### src/rtl/dtb_pkg.sv
// Shared types and sizing for the trace logger front end (trace_packer and helpers).
package dtb_pkg;

  localparam int unsigned TRB_WIDTH       = 64;
  localparam int unsigned TRB_NTRACE_BITS = 3;
  localparam int unsigned TRB_LG          = $clog2(TRB_WIDTH);
  localparam int unsigned LG_W            = $clog2(TRB_LG + 1);
  localparam int unsigned DROP_CNT_W      = 16;

  typedef enum logic [1:0] {
    ARMED,
    TRIGGERED,
    STOPPED
  } packer_state_t;

  typedef struct packed {
    logic [TRB_WIDTH-1:0] data;
    logic                 evt;
    logic [TRB_LG-1:0]    pos;
  } trace_word_t;

  // log2 of the sample width, clamped so a sample never exceeds one word
  function automatic logic [LG_W-1:0] clamp_lg(input logic [TRB_NTRACE_BITS-1:0] n);
    if (32'(n) > TRB_LG) return LG_W'(TRB_LG);
    return LG_W'(n);
  endfunction

  // low 2**lg bits set
  function automatic logic [TRB_WIDTH-1:0] lane_mask(input logic [LG_W-1:0] lg);
    logic [TRB_WIDTH-1:0] m;
    m = '1;
    if (32'(lg) < TRB_LG) m = (TRB_WIDTH'(1) << (32'(1) << lg)) - TRB_WIDTH'(1);
    return m;
  endfunction

endpackage

### src/rtl/trace_packer_word_reg.sv
// One-deep output register: loads a completed word when free or draining, otherwise flags a drop.
module trace_word_reg
  import dtb_pkg::*;
(
  input  logic        clk,
  input  logic        rst,
  input  logic        load,
  input  trace_word_t word_in,
  input  logic        store_perm,
  output trace_word_t word_out,
  output logic        store,
  output logic        drop_c
);

  logic transfer_c;
  logic take_c;

  assign transfer_c = store & store_perm;
  assign take_c     = load & (~store | store_perm);
  assign drop_c     = load & store & ~store_perm;

  always_ff @(posedge clk or posedge rst) begin
    if (rst) begin
      store    <= 1'b0;
      word_out <= '0;
    end else if (take_c) begin
      store    <= 1'b1;
      word_out <= word_in;
    end else if (transfer_c) begin
      store    <= 1'b0;
    end
  end

endmodule

### src/rtl/trace_packer.sv
// Packs 2**n-bit trace samples LSB-first into TRB_WIDTH-bit words with trigger tagging.
// Optional TRACE_PACKER_DROP_CNT_EN adds a saturating dropped-word counter on DROP_CNT_O.
module trace_packer
  import dtb_pkg::*;
(
  input  logic                       CLK_I,
  input  logic                       RST_I,
  input  logic [TRB_WIDTH-1:0]       TRACE_I,
  input  logic                       TRACE_VALID_I,
  input  logic                       TRG_I,
  input  logic                       MODE_I,
  input  logic [TRB_NTRACE_BITS-1:0] NTRACE_I,
  input  logic                       TRG_DELAYED_I,
  output logic [TRB_WIDTH-1:0]       DATA_O,
  output logic                       STORE_O,
  input  logic                       STORE_PERM_I,
  output logic                       TRG_EVENT_O,
  output logic [TRB_LG-1:0]          EVENT_POS_O,
`ifdef TRACE_PACKER_DROP_CNT_EN
  output logic [DROP_CNT_W-1:0]      DROP_CNT_O,
`endif
  output logic                       OVF_O
);

  packer_state_t        state_q, state_d;
  logic [TRB_LG-1:0]    fill_q;
  logic [LG_W-1:0]      lg_q;
  logic [TRB_WIDTH-1:0] pack_q;
  logic                 evt_q;
  logic [TRB_LG-1:0]    evt_pos_q;
  logic                 ovf_q;

  logic                 accept_c;
  logic                 trig_c;
  logic                 complete_c;
  logic                 drop_c;
  logic [LG_W-1:0]      lg_c;
  logic [TRB_LG-1:0]    step_c;
  logic [TRB_LG-1:0]    fill_sum_c;
  trace_word_t          word_c;
  trace_word_t          word_q;

  // Width is relatched only at a word boundary; a full-width step wraps to 0.
  always_comb begin
    accept_c    = TRACE_VALID_I && (state_q != STOPPED);
    lg_c        = (fill_q == '0) ? clamp_lg(NTRACE_I) : lg_q;
    step_c      = TRB_LG'(1) << lg_c;
    fill_sum_c  = fill_q + step_c;
    trig_c      = accept_c && TRG_I && (state_q == ARMED);
    complete_c  = accept_c && (fill_sum_c == '0);
    word_c.data = pack_q | ((TRACE_I & lane_mask(lg_c)) << fill_q);
    word_c.evt  = evt_q | trig_c;
    word_c.pos  = trig_c ? fill_q : evt_pos_q;
  end

  always_comb begin
    state_d = state_q;
    case (state_q)
      ARMED:     if (trig_c) state_d = TRIGGERED;
      TRIGGERED: if (TRG_DELAYED_I && !MODE_I) state_d = STOPPED;
      default:   state_d = state_q;
    endcase
  end

  always_ff @(posedge CLK_I or posedge RST_I) begin
    if (RST_I) state_q <= ARMED;
    else       state_q <= state_d;
  end

  // Pack register; STOPPED discards whatever partial word remains.
  always_ff @(posedge CLK_I or posedge RST_I) begin
    if (RST_I) begin
      fill_q    <= '0;
      lg_q      <= '0;
      pack_q    <= '0;
      evt_q     <= 1'b0;
      evt_pos_q <= '0;
    end else if (state_q == STOPPED) begin
      fill_q    <= '0;
      pack_q    <= '0;
      evt_q     <= 1'b0;
    end else if (accept_c) begin
      lg_q <= lg_c;
      if (complete_c) begin
        fill_q <= '0;
        pack_q <= '0;
        evt_q  <= 1'b0;
      end else begin
        fill_q    <= fill_sum_c;
        pack_q    <= word_c.data;
        evt_q     <= word_c.evt;
        evt_pos_q <= word_c.pos;
      end
    end
  end

  always_ff @(posedge CLK_I or posedge RST_I) begin
    if (RST_I)       ovf_q <= 1'b0;
    else if (drop_c) ovf_q <= 1'b1;
  end

`ifdef TRACE_PACKER_DROP_CNT_EN
  logic [DROP_CNT_W-1:0] drop_cnt_q;

  always_ff @(posedge CLK_I or posedge RST_I) begin
    if (RST_I)                          drop_cnt_q <= '0;
    else if (drop_c && ~&drop_cnt_q)    drop_cnt_q <= drop_cnt_q + DROP_CNT_W'(1);
  end

  assign DROP_CNT_O = drop_cnt_q;
`endif

  trace_word_reg u_word_reg (
    .clk        (CLK_I),
    .rst        (RST_I),
    .load       (complete_c),
    .word_in    (word_c),
    .store_perm (STORE_PERM_I),
    .word_out   (word_q),
    .store      (STORE_O),
    .drop_c     (drop_c)
  );

  assign DATA_O      = word_q.data;
  assign TRG_EVENT_O = word_q.evt;
  assign EVENT_POS_O = word_q.pos;
  assign OVF_O       = ovf_q;

endmodule

### config.mk
export PLATFORM = ihp-sg13g2
export DESIGN_NAME = trace_packer
export DESIGN_NICKNAME = d
export VERILOG_FILES = /design/src/rtl/dtb_pkg.sv /design/src/rtl/trace_packer_word_reg.sv /design/src/rtl/trace_packer.sv
export SDC_FILE = /design/constraint.sdc
export NUM_CORES = 1
export LEC_CHECK = 0
export BUFFER_PORTS_ARGS = -buffer_cell sg13g2_buf_2
export CAP_MARGIN = 30
export CELL_PAD_IN_SITES_DETAIL_PLACEMENT = 1
export CELL_PAD_IN_SITES_GLOBAL_PLACEMENT = 1
export CORE_MARGIN = 30
export CORE_UTILIZATION = 48
export DETAILED_ROUTE_END_ITERATION = 16
export PLACE_DENSITY = 0.81
export SYNTH_ARGS = -nofsm -noshare
export SYNTH_HDL_FRONTEND = slang
export SYNTH_SLANG_ARGS = --single-unit
export TNS_END_PERCENT = 20
### constraint.sdc
create_clock -name CLK_I -period 3.5 [get_ports CLK_I]
set_clock_uncertainty 0.2 [all_clocks]
set_input_delay 0.175 -clock CLK_I [delete_from_list [all_inputs] [get_ports CLK_I]]
set_output_delay 0.175 -clock CLK_I [all_outputs]
set_load 0.005 [all_outputs]
==> qor.yml, run 1 <==
outcome:
  outcome: "finished with violations"
  violations: "fanout limit"
min_path:
  min_to: "lg_q[0]"
  whs_path_depth: 5
  hp-start: "NTRACE_I[0]"
  hp-class: "in -> reg"
pwr:
  pwr-share-comb_pct: 6.5
  seqPwrFrac_pct: 51.1
  power_density_nw_per_um2: 194
  power.leakage_nw: 1180
  p_sw_share_pct: 17.3
  clkPwrFrac_pct: 42.5
  power.internal_mw: 3.86
  peakVddDrop_v: 0.00228
  p_sw_mw: 0.805
setup_path:
  worstPathMaxFanout: 8
  crit_arrival_ns: 3.04
  r2r_start: "fill_q[4]"
  crit_required_ns: 3.54
  critPathKind: "reg -> reg"
  r2r_slack_ns: 0.50
  worstSetupStartpointType: "flip-flop"
  end_kind: "flip-flop"
  rr_endpoint: "u_word_reg.word_out[57]"
  rr_worst_depth: 14
die:
  fp.coreArea_um2: 43200
  initial_utilization_pct: 48.3
  die_w_um: 269
  die_area_um2: 72100
  taps: 0
  core.rowCount: 55
  io_pins: 147
  dieHeight_um: 269
sta:
  maxSlewHeadroom_pct: 77.0
  drv_fanout: 1
  clock.fmax_ghz: 0.334
  worstMarginPinSlew_ns: 0.576
  setup_viol: 0
  finalSetupTns_ns: 0
  fin_crit_ns: 3.00
  hold_violations: 0
  finalMaxSlewViolations: 0
  fin_crit_sh_pct: 85.6
  rsz0062_at_grt: "false"
cts:
  clockBufferDepth: 3
  clk_latency_ns: 0.38
  cts_setup_buffers: 0
  root_buffer: "buf_8"
  cts_repair_resize_count: 0
  cts_tree: "built"
  cts_made_buffers: 49
  clkTransAtPathRegs_ns: 0.03
  h-tree-depth: 5
  cts.sinks: 155
route:
  drt-vias-per-instance: 7.29
  wl_metal4_um: 3230
  drt-pass1-iter-count: 5
  postRouteWirelength_um: 62300
  drtAntennaViolNets: 0
  wl_metal2_um: 29700
  route.detailed.drc: 0
  post_drt_wl_per_cell_um: 38.5
  dr.first_iter.drc_count: 815
  dr_wl_metal3_um: 29300
  via_count: 11800
synthesis:
  yosysWarnings: 1
  ys.flop_type: "dfrbpq_1"
  synth_area_um2: 20900
  ys_top_cells_by_area: "dfrbpq_1 36%, mux4_1 9.3%, mux2_1 7.6%, o21ai_1 6.2%, a21oi_1 6.0%"
  synth_cell_types: 35
  yosys-top-cells-count: "155 x dfrbpq_1, 151 x nor2_1, 143 x o21ai_1, 137 x a21oi_1, 96 x nand2_1"
  synth_cells: 1360
  synthesis.nets: 1434
  yosysMostFrequentCell: "dfrbpq_1"
  synth_top_area_share_pct: 36.4
  avgSynthCellArea_um2: 15.3
  synth-seq-cells: 155
  yosysTopAreaCell: "dfrbpq_1"
  synth-seq-area-share_pct: 36.4
global_route:
  grt_remaining_overflow: 0
  grt_max_degree: 17
  antenna_found_initial: 0
  track_usage_pct: 11.1
  grt_pass1_vias: 12100
  grt_first_pass_wirelength_um: 92400
layout:
  multi_input_area_um2: 11900
  ff_latch_area_um2: 7590
  final_layout_size_suffix_gt1_share_pct: 13.5
  area_growth_pct: 15.3
  nNetsFinal: 1690
  n_antenna_cell: 0
  final_cells: 1619
  n_fill_cell: 2945
place:
  gp_congestion: 0.574
  dp.cells: 1556
  numPortBuffers: 146
  dp_hpwl_um: 49900
flow_run:
  maxCapViolations: 0
-- stage by stage --
stage | cell area [um^2] | setup slack, ns | power, mW | utilization [%] | hold WS [ns]
4_1_cts | 24100 | 0.581 | 4.66 | 55.7 | 0.0523
6_report | 24100 | 0.504 | 4.66 | 55.7 | 0.0638
3_3_place_gp | 22400 | 0.720 | 2.68 | 51.8 | 0.0717
3_5_place_dp | 22400 | 0.596 | 2.69 | 51.8 | 0.0746
2_1_floorplan | 20900 | 0.278 | 2.58 | - | 0.0617
5_1_grt | 24100 | 0.332 | 4.77 | 55.7 | 0.0523
-- per-layer routing --
metal | vias to the layer above | part of all wire [%] | global-route usage, %
Metal3 | 450 | 47 | 18.5
Metal2 | 5723 | 48 | 26.3
Metal1 | 5612 | - | -
Metal4 | 13 | 5.2 | 0.564
Metal5 | - | 0.11 | 0
-- worst max-delay path by stage --
stage | from | to | slack, ns | cells past startpoint
floorplan | RST_I | OVF_O | 0.28 | 1
global placement | fill_q[0] | u_word_reg.word_out[69] | 0.72 | 15
detailed placement | fill_q[1] | pack_q[63] | 0.60 | 13
CTS | fill_q[4] | u_word_reg.word_out[31] | 0.58 | 14
global route | fill_q[4] | u_word_reg.word_out[24] | 0.33 | 14
finish | fill_q[4] | u_word_reg.word_out[57] | 0.50 | 14
-- timing repair --
item,in CTS,in global routing
setup endpoints to repair,0,0
hold endpoints to repair,15,0
hold buffers,9,0
-- state kept, by name (all words and copies together), names as in the netlist, 2 cells and up --
| signal | cells |
|---|---|
| evt_pos_q | 6 |
| fill_q | 6 |
| lg_q | 3 |
| pack_q | 64 |
| state_q | 2 |
| u_word_reg.word_out | 71 |
-- power groups by stage --
stage	logic [mW]	registers (mW)	clock network, mW
global placement	0.281	2.40	0
finish	0.301	2.38	1.98
CTS	0.295	2.38	1.99
floorplan	0.167	2.42	0
detailed placement	0.287	2.40	0
global route	0.323	2.38	2.07
-- cells in the final DEF (no fill, tap or decap), types with 33 or more instances in the layout --
master / n
a21o_1: 44
a21oi_1: 137
a221oi_1: 41
a22oi_1: 44
and2_1: 50
buf_1: 167
buf_2: 158
buf_8: 33
dfrbpq_1: 155
inv_1: 51
mux2_1: 87
mux4_1: 51
nand2_1: 96
nand3_1: 39
nor2_1: 151
nor2b_1: 34
o21ai_1: 143
-- cell families (layout without fill, tap and decap cells) --
kind of cell	count (synthesis)	count (layout)	share of synthesized area, %
mux	138	138	16.9
compound gates	411	411	20.1
flops	155	155	36.4
simple gates	470	470	19.2
xor+xnor	9	9	0.626
buf+inv	177	436	6.76
-- worst max-delay path, cell delays in order (launching register included) --
cell	delay, ns
dfrbpq_1	0.20
buf_1	0.16
nor3_2	0.28
buf_2	0.22
nand2_2	0.21
mux2_1	0.20
nor4_2	0.13
a21oi_1	0.19
nor4_1	0.25
buf_2	0.16
buf_2	0.11
buf_1	0.13
buf_1	0.18
nor2b_1	0.15
a21oi_1	0.07
-- final cells by class --
class	instances	share of cell area, %
multi-input combinational	1028	49.3
sequential	155	31.6
timing repair buffer	336	11.7
clock buffer	49	6.25
inverter	46	1.04
clock inverter	5	0.113
No activity file was read; power rests on OpenSTA's default activity.
==> run 2: changes to the inputs <==
--- a/config.mk
+++ b/config.mk
@@ -13,6 +13,7 @@
 export CORE_UTILIZATION = 48
 export DETAILED_ROUTE_END_ITERATION = 16
 export PLACE_DENSITY = 0.81
+export RECOVER_POWER = 50
 export SYNTH_ARGS = -nofsm -noshare
 export SYNTH_HDL_FRONTEND = slang
 export SYNTH_SLANG_ARGS = --single-unit
==> run 2 against run 1 <==
The flow still finishes with violations (fanout limit). Power is essentially flat. Clock-buffer cell count is the same. Clock power is essentially flat. Final cell count unchanged. Core utilization decreased by 0.31 points. Cell area is 0.56% lower. Critical path depth unchanged. First-iteration DRC count down 0.98%. Global-route usage unchanged. Worst setup slack lost 0.024 ns. Non-clock buffer count unchanged. Worst hold slack got worse by 0.0018 ns. Critical endpoint unchanged.
==> qor.yml, run 2 (synthesized netlist as in run 1, its figures left out) <==
place:
  dp_hpwl_um: 49900
  gp_congestion: 0.574
  numPortBuffers: 146
setup_path:
  crit_arrival_ns: 3.06
  crit_required_ns: 3.54
  worstPathMaxFanout: 8
  cpPeakStageDelay_ns: 0.27
  rr_worst_depth: 14
  end_kind: "flip-flop"
  crit_chain: "buf_1, nor3_2, buf_2, nand2_2, mux2_1, nor4_2, a21oi_1, nor4_1, buf_2, buf_2, buf_1, buf_1, nor2b_1, a21oi_1"
  rr_endpoint: "u_word_reg.word_out[57]"
  r2r_start: "fill_q[4]"
  cpMaxStageDelayCell: "nor3_2"
  worstSetupStartpointType: "flip-flop"
  r2r_slack_ns: 0.48
  critPathKind: "reg -> reg"
  cp_num_buf_inv: 6
  cpLargestDelayFamily: "simple AND/OR/NAND/NOR gates"
cts:
  root_buffer: "buf_8"
  cts_setup_buffers: 0
  hold_buffers: 9
  cts.sinks: 155
  h-tree-depth: 5
  clockBufferDepth: 3
  cts_made_buffers: 49
  clk_latency_ns: 0.38
  cts_repair_resize_count: 0
  clkTransAtPathRegs_ns: 0.03
  cts_tree: "built"
flow_run:
  maxCapViolations: 0
route:
  via_count: 11700
  drtAntennaViolNets: 0
  wl_metal4_um: 3090
  dr.first_iter.drc_count: 807
  drt-vias-per-instance: 7.26
  route.detailed.drc: 0
  drt-pass1-iter-count: 5
  postRouteWirelength_um: 62200
  dr_wl_metal3_um: 29300
  post_drt_wl_per_cell_um: 38.4
  wl_metal2_um: 29700
sta:
  fin_crit_sh_pct: 86.3
  setup_viol: 0
  fin_crit_ns: 3.02
  worstMarginPinSlew_ns: 0.571
  hold_violations: 0
  maxSlewHeadroom_pct: 77.2
  finalMaxSlewViolations: 0
  hold-worst-slack_ns: 0.0620
  finalSetupTns_ns: 0
  clock.fmax_ghz: 0.331
  rsz0062_at_grt: "false"
  drv_fanout: 1
die:
  fp.coreArea_um2: 43200
  core.rowCount: 55
  initial_utilization_pct: 48.3
  die_area_um2: 72100
  io_pins: 147
  die_w_um: 269
  taps: 0
  dieHeight_um: 269
pwr:
  power.leakage_nw: 1180
  peakVddDrop_v: 0.00314
  power_density_nw_per_um2: 195
min_path:
  min_to: "lg_q[0]"
  hp-class: "in -> reg"
  whs_path_depth: 5
  hp-start: "NTRACE_I[0]"
outcome:
  outcome: "finished with violations"
  violations: "fanout limit"
layout:
  n_antenna_cell: 0
  largest_reg_flops: 71
  layout_commonest_cell: "buf_1"
  final_cell_mix: "241 x buf_1, 155 x dfrbpq_1, 151 x nor2_1"
  nNetsFinal: 1690
  reg_top3: "u_word_reg.word_out: 71 flops, pack_q: 64 flops"
  top_register: "u_word_reg.word_out"
  final_layout_size_suffix_gt1_share_pct: 8.89
  area_growth_pct: 14.7
global_route:
  grt_max_degree: 17
  grt_pass1_vias: 12100
  antenna_found_initial: 0
  track_usage_pct: 11.1
  grt_first_pass_wirelength_um: 92400
  grt_remaining_overflow: 0
==> run 2: cell count changes in the layout (fill, tap and decap cells not counted) <==
cell,change
buf_2,-74
buf_1,+74
==> run 2: worst max path at each step <==
stage / depth (start not counted) / from / endpoint / slack, ns
final: 14 / fill_q[4] / u_word_reg.word_out[57] / 0.48
after global routing: 14 / fill_q[4] / u_word_reg.word_out[24] / 0.33
after CTS: 14 / fill_q[4] / u_word_reg.word_out[31] / 0.58
after global placement: 15 / fill_q[0] / u_word_reg.word_out[69] / 0.72
after floorplan: 1 / RST_I / OVF_O / 0.28
after detailed placement: 13 / fill_q[1] / pack_q[63] / 0.60
==> run 2: through the flow <==
stage	setup slack, ns	util [%]	total power [mW]	cells	cell area [um^2]
global placement	0.720	51.8	2.68	1556	22400
global route	0.332	55.4	4.77	1619	23900
detailed placement	0.596	51.8	2.69	1556	22400
CTS	0.581	55.7	4.66	1619	24100
finish	0.480	55.4	4.66	1619	23900
floorplan	0.278	-	2.58	1360	20900
==> run 2: worst reg2reg max path, stage delays in order (launching register included) <==
cell,delay (ns)
dfrbpq_1,0.20
buf_1,0.17
nor3_2,0.27
buf_2,0.22
nand2_2,0.21
mux2_1,0.20
nor4_2,0.15
a21oi_1,0.21
nor4_1,0.26
buf_2,0.16
buf_2,0.11
buf_1,0.13
buf_1,0.18
nor2b_1,0.15
a21oi_1,0.07
==> run 2: area by class of cell <==
| class | instances | area [um^2] |
|---|---|---|
| multi-input combinational | 1028 | 11900 |
| fill | 2970 | 19300 |
| timing repair buffer | 336 | 2690 |
| clock inverter | 5 | 27.2 |
| clock buffer | 49 | 1500 |
| inverter | 46 | 250 |
| sequential | 155 | 7590 |
==> run 2: routing by layer <==
| layer | global-route usage [%] | part of all wire [%] |
|---|---|---|
| Metal5 | 0 | 0.10 |
| Metal4 | 0.564 | 5.0 |
| Metal3 | 18.5 | 47 |
| Metal2 | 26.3 | 48 |
==> run 2: where the power goes <==
group          total, mW  internal, mW  switching, mW
Clock               1.98          1.36          0.621
Sequential          2.38          2.38       0.000842
Combinational      0.301         0.116          0.185
==> run 3: changes to the inputs <==
--- a/config.mk
+++ b/config.mk
@@ -14,6 +14,7 @@
 export DETAILED_ROUTE_END_ITERATION = 16
 export PLACE_DENSITY = 0.81
 export RECOVER_POWER = 50
+export REMOVE_ABC_BUFFERS = 1
 export SYNTH_ARGS = -nofsm -noshare
 export SYNTH_HDL_FRONTEND = slang
 export SYNTH_SLANG_ARGS = --single-unit
==> run 3 against run 2 <==
The flow still finishes with violations (fanout limit). Maximum frequency grew 2.4%. Largest cell class unchanged. Worst setup slack better by 0.072 ns. Worst hold slack improved by 0.024 ns. Power grew 0.11%. Routed wire length shrank 1.0%. Global-route usage fell by 0.13 points. First-iteration DRC count increased by 8.2%. Clock-buffer cell count is the same.
==> qor.yml, run 3 (synthesized netlist as in run 1, its figures left out) <==
layout:
  final_cells: 1622
  reg_top3: "u_word_reg.word_out: 71 flops, pack_q: 64 flops"
  layout_commonest_cell: "buf_1"
  final_area_um2: 23900
  largest_reg_flops: 71
  area_growth_pct: 14.7
  final_layout_size_suffix_gt1_share_pct: 8.20
  n_antenna_cell: 0
  nNetsFinal: 1693
  final_cell_mix: "254 x buf_1, 155 x dfrbpq_1, 151 x nor2_1"
  top_register: "u_word_reg.word_out"
setup_path:
  crit_chain: "buf_1, buf_1, buf_1, buf_1, buf_1, mux2_1, mux2_1, mux2_1, a22oi_1, nor2_1, nor4_1, a21oi_1, mux2_1"
  cp_num_buf_inv: 5
  worstPathMaxFanout: 8
  timing.critical_path.mode_cell: "buf_1"
  end_kind: "flip-flop"
  crit_arrival_ns: 2.99
  cpPeakStageDelay_ns: 0.30
  cpLargestDelayFamily: "buffers and inverters"
  critPathKind: "reg -> reg"
  worstSetupStartpointType: "flip-flop"
  crit_required_ns: 3.55
  cpMaxStageDelayCell: "buf_1"
die:
  taps: 0
  die_area_um2: 72100
  die_w_um: 269
  io_pins: 147
  dieHeight_um: 269
  core.rowCount: 55
  fp.coreArea_um2: 43200
  initial_utilization_pct: 48.3
cts:
  clk_latency_ns: 0.39
  h-tree-depth: 5
  clkTransAtPathRegs_ns: 0.03
  root_buffer: "buf_8"
  cts_setup_buffers: 0
  cts_repair_resize_count: 0
  clockBufferDepth: 3
  cts.sinks: 155
  cts_made_buffers: 49
  cts_tree: "built"
pwr:
  power.leakage_nw: 1180
  power_density_nw_per_um2: 195
  peakVddDrop_v: 0.00256
route:
  postRouteWirelength_um: 61500
  route.detailed.drc: 0
  drt-pass1-iter-count: 5
  via_count: 11800
  drt-vias-per-instance: 7.29
  post_drt_wl_per_cell_um: 37.9
  drtAntennaViolNets: 0
  dr.first_iter.drc_count: 873
global_route:
  grt_pass1_vias: 12200
  grt_max_degree: 17
  grt_remaining_overflow: 0
  track_usage_pct: 11.0
  grt_first_pass_wirelength_um: 92000
  antenna_found_initial: 0
flow_run:
  maxCapViolations: 0
sta:
  finalMaxSlewViolations: 0
  fin_crit_ns: 2.95
  fin_crit_sh_pct: 84.2
  clock.fmax_ghz: 0.339
  rsz0062_at_grt: "false"
  maxSlewHeadroom_pct: 73.5
  setup_viol: 0
  drv_fanout: 1
  hold_violations: 0
  worstMarginPinSlew_ns: 0.665
  setup_ws_ns: 0.552
outcome:
  outcome: "finished with violations"
  violations: "fanout limit"
min_path:
  hp-class: "reg -> reg"
place:
  dp.cells: 1558
  place_area_um2: 22400
  numPortBuffers: 146
  pre_cts_slack_ns: 0.619
  gp_congestion: 0.564
  dp_hpwl_um: 49400
[run 3: per-layer routing]
layer	vias to the layer above	wire, um	global-route usage [%]
Metal1	5612	-	-
Metal4	10	2810	0.558
Metal5	-	43	0
Metal2	5801	30700	26.7
Metal3	405	28000	17.7
[run 3: worst register-to-register path, stage by stage (launching register included)]
cell and delay (ns):
dfrbpq_1 0.21, buf_1 0.20, buf_1 0.26, buf_1 0.28, buf_1 0.30, buf_1 0.28, mux2_1 0.23, mux2_1 0.13
mux2_1 0.13, a22oi_1 0.09, nor2_1 0.06, nor4_1 0.18, a21oi_1 0.10, mux2_1 0.14
[run 3: area by class of cell]
type	count	area, um^2
timing repair buffer	339	2690
clock buffer	49	1500
sequential	155	7590
inverter	46	250
clock inverter	5	27.2
fill	2960	19300
multi-input combinational	1028	11900
[run 3: per-stage QoR]
stage	hold WS, ns	power, mW	util, %	setup TNS [ns]
2_1_floorplan	0.0527	2.57	-	-440.92
3_3_place_gp	0.0716	2.68	51.8	0
3_5_place_dp	0.0760	2.69	51.8	0
4_1_cts	0.0194	4.67	55.6	0
5_1_grt	0.0520	4.78	55.4	0
6_report	0.0859	4.67	55.4	0
[run 3: worst paths after layout]
check,endpoint,slack [ns],from,depth (start not counted)
max reg2reg,u_word_reg.word_out[67],0.55,fill_q[0],13
max,u_word_reg.word_out[67],0.55,fill_q[0],13
max in group asynchronous,u_word_reg.word_out[6],1.75,RST_I,7
min in group asynchronous,pack_q[11],0.36,RST_I,3
min reg2reg,pack_q[53],0.09,pack_q[53],2
min,pack_q[53],0.09,pack_q[53],2
[run 3: power breakdown]
part	internal (mW)	switching [mW]	total, mW
Clock	1.36	0.625	1.99
Combinational	0.118	0.185	0.303
Sequential	2.38	0.000469	2.38
Total	3.86	0.810	4.67
[run 3: what timing repair did]
action,4_1_cts,5_1_grt
hold buffers,8,2
hold endpoints to repair,13,2
endpoints found under the setup margin,0,0
